--- src/rtl/seg_pkg.sv ---
// Shared constants and helpers for the 7-segment scan controller and its sub-blocks.
package seg_pkg;

  localparam logic [7:0] SEG_BLANK = 8'hFF;

  localparam int SEG_A  = 0;
  localparam int SEG_B  = 1;
  localparam int SEG_C  = 2;
  localparam int SEG_D  = 3;
  localparam int SEG_E  = 4;
  localparam int SEG_F  = 5;
  localparam int SEG_G  = 6;
  localparam int SEG_DP = 7;

  // Bits needed to count 0..n-1, never less than one.
  function automatic int idx_w(input int n);
    return (n <= 1) ? 1 : $clog2(n);
  endfunction

endpackage

--- src/rtl/hex7seg.sv ---
// Hex nibble to active-high segment pattern {dp,g,f,e,d,c,b,a}; decimal point always off.
module hex7seg
  import seg_pkg::*;
(
  input  logic [3:0] hex,
  output logic [7:0] seg
);

  always_comb begin
    seg = 8'h00;
    case (hex)
      4'h0: seg = 8'h3F;
      4'h1: seg = 8'h06;
      4'h2: seg = 8'h5B;
      4'h3: seg = 8'h4F;
      4'h4: seg = 8'h66;
      4'h5: seg = 8'h6D;
      4'h6: seg = 8'h7D;
      4'h7: seg = 8'h07;
      4'h8: seg = 8'h7F;
      4'h9: seg = 8'h6F;
      4'hA: seg = 8'h77;
      4'hB: seg = 8'h7C;
      4'hC: seg = 8'h39;
      4'hD: seg = 8'h5E;
      4'hE: seg = 8'h79;
      4'hF: seg = 8'h71;
    endcase
    seg[SEG_DP] = 1'b0;
  end

endmodule

--- src/rtl/scan_divider.sv ---
// Slot divider: free-running 0..DIV-1 counter, slot_tick on the last count.
module scan_divider
  import seg_pkg::*;
#(
  parameter  int DIV   = 50000,
  localparam int CNT_W = idx_w(DIV)
) (
  input  logic clk,
  input  logic rst,
  output logic slot_tick
);

  logic [CNT_W-1:0] div_cnt;

  assign slot_tick = (div_cnt == CNT_W'(DIV - 1));

  always_ff @(posedge clk or negedge rst) begin
    if (!rst) begin
      div_cnt <= '0;
    end else if (slot_tick) begin
      div_cnt <= '0;
    end else begin
      div_cnt <= div_cnt + CNT_W'(1);
    end
  end

endmodule

--- src/rtl/seg_scan_ctrl.sv ---
// Time-multiplexed common-anode 7-seg scan controller with tear-free frame-boundary commit.
// Optional per-digit blinking is built in when SEG_BLINK_EN is defined.
module seg_scan_ctrl
  import seg_pkg::*;
#(
  parameter int NDIG         = 8,
  parameter int DIV          = 50000,
  parameter int BLINK_FRAMES = 32
) (
  input  logic              clk,
  input  logic              rst,
  input  logic [4*NDIG-1:0] disp_data,
  input  logic [NDIG-1:0]   disp_en,
`ifdef SEG_BLINK_EN
  input  logic [NDIG-1:0]   blink_mask,
`endif
  input  logic              load,
  output logic              busy,
  output logic [NDIG-1:0]   an_n,
  output logic [7:0]        seg_n,
  output logic              frame_tick
);

  localparam int IDX_W = idx_w(NDIG);
  localparam logic [IDX_W-1:0] LAST = IDX_W'(NDIG - 1);

  if (NDIG < 1 || NDIG > 8 || DIV < 1 || BLINK_FRAMES < 1) begin : g_param_check
    $error("seg_scan_ctrl: parameter out of legal range");
  end

  logic                 slot_tick;
  logic                 frame_end;
  logic [IDX_W-1:0]     idx;
  logic                 pending;
  logic [NDIG-1:0][3:0] stg_data;
  logic [NDIG-1:0][3:0] act_data;
  logic [NDIG-1:0]      stg_en;
  logic [NDIG-1:0]      act_en;
  logic [3:0]           cur_hex;
  logic [7:0]           cur_seg;
  logic                 blink_dark;
  logic                 lit;

  scan_divider #(.DIV(DIV)) u_div (
    .clk       (clk),
    .rst       (rst),
    .slot_tick (slot_tick)
  );

  assign frame_end = slot_tick && (idx == LAST);
  assign cur_hex   = act_data[idx];

  hex7seg u_dec (
    .hex (cur_hex),
    .seg (cur_seg)
  );

`ifdef SEG_BLINK_EN
  localparam int FRM_W = idx_w(BLINK_FRAMES);

  logic [NDIG-1:0]  stg_mask;
  logic [NDIG-1:0]  act_mask;
  logic [FRM_W-1:0] frm_cnt;
  logic             blink_phase;

  always_ff @(posedge clk or negedge rst) begin
    if (!rst) begin
      frm_cnt     <= '0;
      blink_phase <= 1'b0;
      stg_mask    <= '0;
      act_mask    <= '0;
    end else begin
      if (load && !pending) stg_mask <= blink_mask;
      if (frame_end) begin
        act_mask <= stg_mask;
        if (frm_cnt == FRM_W'(BLINK_FRAMES - 1)) begin
          frm_cnt     <= '0;
          blink_phase <= ~blink_phase;
        end else begin
          frm_cnt <= frm_cnt + FRM_W'(1);
        end
      end
    end
  end

  assign blink_dark = blink_phase && act_mask[idx];
`else
  assign blink_dark = 1'b0;
`endif

  assign lit = act_en[idx] && !blink_dark;

  // The active bank and idx both change on the frame-end edge, so the first
  // slot computed from new data is digit 0 of the next frame.
  always_ff @(posedge clk or negedge rst) begin
    if (!rst) begin
      idx        <= '0;
      pending    <= 1'b0;
      stg_data   <= '0;
      stg_en     <= '0;
      act_data   <= '0;
      act_en     <= '0;
      busy       <= 1'b0;
      frame_tick <= 1'b0;
      an_n       <= '1;
      seg_n      <= SEG_BLANK;
    end else begin
      if (slot_tick) idx <= (idx == LAST) ? '0 : idx + IDX_W'(1);

      if (load && !pending) begin
        stg_data <= disp_data;
        stg_en   <= disp_en;
        pending  <= 1'b1;
      end else if (frame_end) begin
        pending <= 1'b0;
      end

      if (frame_end) begin
        act_data <= stg_data;
        act_en   <= stg_en;
      end

      busy       <= pending;
      frame_tick <= frame_end;
      an_n       <= lit ? ~(NDIG'(1) << idx) : '1;
      seg_n      <= lit ? ~cur_seg : SEG_BLANK;
    end
  end

endmodule
--- config.mk ---
export PLATFORM = ihp-sg13g2
export DESIGN_NAME = seg_scan_ctrl
export DESIGN_NICKNAME = d
export VERILOG_FILES = /design/src/rtl/seg_pkg.sv /design/src/rtl/hex7seg.sv /design/src/rtl/scan_divider.sv /design/src/rtl/seg_scan_ctrl.sv
export SDC_FILE = /design/constraint.sdc
export NUM_CORES = 1
export LEC_CHECK = 0
export BUFFER_PORTS_ARGS = -buffer_cell sg13g2_buf_2
export CAP_MARGIN = 25
export CORE_MARGIN = 25
export CORE_UTILIZATION = 30
export CTS_CLUSTER_DIAMETER = 40
export DETAILED_ROUTE_END_ITERATION = 10
export GPL_TIMING_DRIVEN = 0
export SLEW_MARGIN = 10
export SYNTH_ARGS = -nofsm -noshare
export SYNTH_HDL_FRONTEND = slang
export SYNTH_SLANG_ARGS = --single-unit
--- constraint.sdc ---
create_clock -name clk -period 1.55 [get_ports clk]
set_input_delay 0.155 -clock clk [delete_from_list [all_inputs] [get_ports clk]]
set_output_delay 0.155 -clock clk [all_outputs]
set_load 0.02 [all_outputs]
=== Word-level counts from Yosys, hierarchy flattened ===
Memory sizes are Yosys's and may differ from the RTL's.
Cells that the tools add are included.

* $add $sub $neg: 2
* Order comparisons: 1
* Equality and inequality tests: 2
* Shift operators: 1
* Multiplexer cells: 10
* Bitwise operators: 2
* Reduce and logical (&&, ||, !) cells: 4

{| class="wikitable"
|+ Operator list
! cell !! count
|-
| adder 16 x 1 -> 16 bit (second input constant) || 1
|-
| equality test 16 bit (second input constant) || 1
|-
| 2-to-1 mux 16 bit || 1
|-
| 2-to-1 mux 8 bit || 2
|-
| binary-select mux 4 bit (select 3 bit) || 1
|-
| inverter 7 -> 8 bit || 1
|-
| inverter 8 bit || 1
|-
| left shift 1 x 3 -> 8 bit (first input constant) || 1
|-
| < comparator 3 x 4 -> 1 bit (second input constant) || 1
|-
| 2-to-1 mux 4 bit || 1
|-
| adder 3 x 1 -> 3 bit (second input constant) || 1
|-
| binary-select mux 1 bit (select 3 bit) || 1
|-
| equality test 3 bit (second input constant) || 1
|-
| 2-to-1 mux 1 bit || 3
|-
| 2-to-1 mux 3 bit || 1
|-
| logical AND 1 bit || 2
|-
| nonzero test 2 bit || 1
|-
| logical NOT 1 bit || 1
|}

* Register bits after elaboration: 118
* Bits in read-only memories: 112
* Bits of input ports: 43
* Output and inout bits: 18
* Logic and storage cells: 48
* Memories: 1

{| class="wikitable"
|+ Memory list
! name !! words !! bits a word !! rd ports !! clocked after memory_dff !! write ports !! RTL line !! source
|-
| (name not given) || 16 || 7 || 1 || 0 || 0 || hex7seg.sv:11 || <nowiki>case (hex)</nowiki>
|}

=== Longest topological paths before layout ===
An unclocked memory read counts as a cell.

* Depth in word-level cells: 5
* Mapped depth: 8
* Depth with buffers taken out: 6

=== Modules after synthesis ===
From an unflattened synthesis, not the netlist that was laid out.

* Cell total of the unflattened synthesis: 366
* Area total of the unflattened synthesis: 9331.3 um^2

{| class="wikitable"
|+ Modules (own cells, without submodules)
! module !! times used !! cells an instance !! area each (um^2) !! seq. area each (um^2)
|-
| seg_scan_ctrl || 1 || 263 || 7580.6 || 4996.9
|-
| scan_divider || 1 || 68 || 1346.3 || 783.8
|-
| hex7seg || 1 || 35 || 404.4 || 0.0
|}

=== Worst setup path before layout ===
OpenSTA, ideal clock, no wires.

* Kind: flip-flop to flip-flop
* From: register u_div.div_cnt[1]
* To: register u_div.div_cnt[15]
* Setup time: 0.120 ns
* Arrival time: 1.243 ns
* Required time: 1.430 ns
* Slack: 0.187 ns
* Stages on the path, launching flop included: 8
* Path buffers: 1
* Period minus slack after synthesis: 1.363 ns
* Cells stage by stage: dfrbpq_1 and4_1 buf_8 nand4_1 nor4_2 nand4_1 xor2_1 nor2_2

* Longest elaborated chain between the ends: 2
* Elaborated cells between the ends (all ways): 3
* Classes of those cells: 1 x add/sub; 1 x eq/ne; 1 x mux

{| class="wikitable"
|+ Ends and longest elaborated chain
! element !! RTL line !! source
|-
| start: declaration || scan_divider.sv:13 || <nowiki>logic [CNT_W-1:0] div_cnt;</nowiki>
|-
| start signal: assignment || scan_divider.sv:23 || <nowiki>div_cnt <= div_cnt + CNT_W'(1);</nowiki>
|-
| adder 16 x 1 -> 16 bit / equality test 16 bit (equally long branches) || scan_divider.sv:23, scan_divider.sv:15 ||
|-
| 2-to-1 mux 16 bit (*) || scan_divider.sv:20 || <nowiki>end else if (slot_tick) begin</nowiki>
|}

Mark *: on every way between the ends. The rest lies on a longest branch, timed or not.
A chain may end at the register's enable or synchronous reset.

=== Final worst setup path ===
* From: register u_div.div_cnt[2]
* To: register act_data[1] (netlist name)

* Longest elaborated chain between the ends: 2

{| class="wikitable"
|+ Ends and longest elaborated chain
! element !! RTL line !! source
|-
| equality test 16 bit || scan_divider.sv:15 || <nowiki>assign slot_tick = (div_cnt == CNT_W'(DIV - 1));</nowiki>
|-
| logical AND 1 bit || seg_scan_ctrl.sv:50 || <nowiki>assign frame_end = slot_tick && (idx == LAST);</nowiki>
|-
| end signal: assignment || seg_scan_ctrl.sv:119 || <nowiki>act_data <= stg_data;</nowiki>
|-
| end: declaration || seg_scan_ctrl.sv:36 || <nowiki>logic [NDIG-1:0][3:0] act_data;</nowiki>
|}

Every way passes these cells.

==> results.md <==
- Vias in the first global route: 3798
- Power density cells: 702 nW/µm²
- Main synth FF type: dfrbpq_1
- Failing checks: max-fanout violations
- Final RePlAce weighted congestion: 0.500
- Critical path type: reg -> reg
- R2R depth: 9
- Vias per inst: 5.87
- Pleak: 1180 nW
- Synthesized flop and latch total: 117
- Clk buf depth: 3
- Number of max-cap violations: 0
- Status: complete, but fails checks
- Gr ovfl total: 0
- Top-Level Pins: 61
- Antenna viol nets, final: 0
- Worst endpoint data arrival time: 1.75 ns
- Global-route wire length before repair: 27300 µm
- DP Wirelength: 13200 µm
- Final #Nets: 620
- Worst Setup EP: act_data[1]$_DFFE_PN0P_
- Share of post-route cells with drive strength above 1: 24.4%
- First-pass iteration count of the detailed router: 4
- Clock Latency Late Sink: 0.36 ns
- Initial DRC Count: 106
- Gr busiest metal: Metal2
- Post-synth net total: 417
- Wire length per cell: 30.5 µm
- Area grow syn2layout: 36.9%
- Starting Density: 30.8%
- GR Util Metal3: 7.55%
- Min Hold Slack: 0.0113 ns
- Final Max Tran Viols: 0
- Clk slew on worst S/H paths: 0.02 ns
- Count of different cell masters after synthesis: 31
- Antenna violations before repair: 0
- Syn. warnings: 1
- # fillers: 1685
- Flop2flop setup slack: 0.04 ns
- GR Layer Usage Metal4: 0.0515%
- Min Tclk post-route: 1.51 ns
- Total CTS buffers: 49
- WL final: 17900 µm
- Tapcells: 0
- Total inserted antenna cells: 0
- Worst flop-to-flop path endpoint: act_data[1]$_DFFE_PN0P_
- Post-synthesis sequential area ratio: 63.1%
- Total Power: 0.00872 W
- FF-to-FF Start: u_div.div_cnt[2]$_DFF_PN0_
- CP Data Required Time: 1.79 ns
- Syn Inst Count: 374
- Clock Sinks: 117
- HP Class: in -> reg
- Crit Path Max Fanout: 8
- Clock Skew: 0.00619 ns
- H-Tree Depth: 5
- Via Count: 3438
- Root buffer cell: buf_8
- Commonest non-fill, non-tap cells in the layout: dfrbpq_1 (114), mux2_1 (85), buf_2 (67)
- Die Wd: 224 µm
- Final setup vio count: 0
- TritonCTS clock tree: done
- Max-fanout violation count: 1
- DIE AREA: 50200 µm²
- Final Hold Fails: 0
- Cell Area, Synth: 9080 µm²
- Pin count of the biggest net entering global routing: 17
- Syn avg cell area: 24.3 µm²
- Fmax: 0.664 GHz
- Total GRT Usage: 4.78%
- Slew margin rel.: 86.1%
- # port buffers: 59
- Worst setup EP type: flop
- DIE HEIGHT: 224 µm
- Crit path from: u_div.div_cnt[2]$_DFF_PN0_
- Critical Path Start Type: flop
- Maximum vdd drop: 0.0170 V
- GR Metal2 Demand/Resource: 12.0%
- RSZ-0062 raised after global routing: true
- Slew @ Worst Pin: 0.349 ns
- # rows: 45
- Core box area: 29500 µm²
- Most common cell after layout, fill and taps aside: dfrbpq_1
- Tcrit/Tclk final: 97.1%
- # DRC: 0
registers in the layout, summed over array words and instances (netlist names), 3 cells and up:
| register | count |
|---|---|
| act_data | 32 |
| stg_data | 32 |
| u_div.div_cnt | 16 |
| act_en | 8 |
| an_n | 8 |
| stg_en | 8 |
| seg_n | 7 |
| idx | 3 |
critical path, stage by stage (launching register included):
cell and delay, ns:
dfrbpq_1 0.20, and4_1 0.19, buf_8 0.09, nand4_1 0.16, nor2_1 0.12, buf_2 0.12
buf_4 0.13, buf_4 0.13, buf_8 0.10, mux2_1 0.16
metrics by stage:
step | utilization [%] | setup TNS, ns | instance area, µm² | std cells | setup WS [ns]
finish | 42.2 | 0 | 12400 | 586 | 0.0443
global route | 42.2 | -0.359 | 12400 | 586 | -0.0273
CTS | 41.7 | 0 | 12300 | 577 | 0.00485
detailed placement | 33.5 | -30.40 | 9890 | 471 | -0.844
global placement | 32.6 | -21.97 | 9610 | 433 | -0.213
floorplan | - | 0 | 9080 | 374 | 0.187
routing by layer:
layer | share of wire [%] | vias to the layer above | wire [µm]
Metal3 | 43 | 46 | 7760
Metal5 | 0.034 | - | 6
Metal2 | 56 | 1565 | 9950
Metal4 | 0.95 | 2 | 170
Metal1 | - | 1825 | -
synthesized netlist by cell type, types with 3 or more instances:
library cell | instances | area, µm²
nand4_1 | 3 | 32.7
nand3_1 | 6 | 54.4
o21ai_1 | 10 | 90.7
a21oi_1 | 8 | 72.6
and2_1 | 5 | 45.4
nor2b_1 | 5 | 45.4
dfrbpq_1 | 117 | 5730
buf_2 | 8 | 72.6
nand2_1 | 15 | 109
nor3_1 | 4 | 36.3
buf_1 | 12 | 87.1
mux2_1 | 85 | 1540
nor4_1 | 4 | 43.5
xnor2_1 | 13 | 189
mux4_1 | 8 | 305
and4_1 | 4 | 58.1
xor2_1 | 5 | 72.6
a221oi_1 | 4 | 58.1
inv_1 | 32 | 174
nor2_1 | 13 | 94.3
repair_timing:
action,4_1_cts,5_1_grt
setup endpoints to repair,48,37
hold buffers,40,0
pin swaps,1,4
gates resized for setup,28,15
setup buffers,6,10
endpoints found under the hold margin,40,0
kinds of logic (layout without fill, tap and decap cells):
logic type                Yosys count  count (layout)  synth area share [%]
DFF                               117             117                  63.1
muxes                              93              93                  20.3
and+or+nand+nor                    68              68                  6.92
buffers and inverters              53             265                  3.94
AOI/OAI and AO/OA                  24              24                  2.70
xor gates and xnor gates           18              18                  2.88
other                               1               1                0.0800
worst min path at each step:
stage                        start                        to  slack [ns]  cells after the start
2_1_floorplan  pending$_DFFE_PN0P_            busy$_DFF_PN0_        0.21                      0
3_3_place_gp   pending$_DFFE_PN0P_            busy$_DFF_PN0_        0.22                      0
3_5_place_dp   pending$_DFFE_PN0P_            busy$_DFF_PN0_        0.22                      0
4_1_cts              disp_data[10]  stg_data[10]$_DFFE_PN0P_      0.0008                      2
5_1_grt              disp_data[10]  stg_data[10]$_DFFE_PN0P_       0.001                      2
6_report             disp_data[10]  stg_data[10]$_DFFE_PN0P_        0.01                      2
power by group:
| group | internal [W] | switching, W |
|---|---|---|
| registers | 0.00421 | 0.0000442 |
| logic | 0.000140 | 0.0000755 |
| clock network | 0.00307 | 0.00118 |
| total | 0.00742 | 0.00130 |
cell type report:
type	count	area [µm²]	area share, %
buffer	20	203	1.64
clock buffer	49	1500	12.1
clock inverter	11	59.9	0.482
inverter	32	174	1.40
multi-input combinational	203	3000	24.1
sequential	117	5740	46.2
tie	1	7.26	0.0584
timing repair buffer	153	1740	14.0
(Power assumes the default switching activity.)
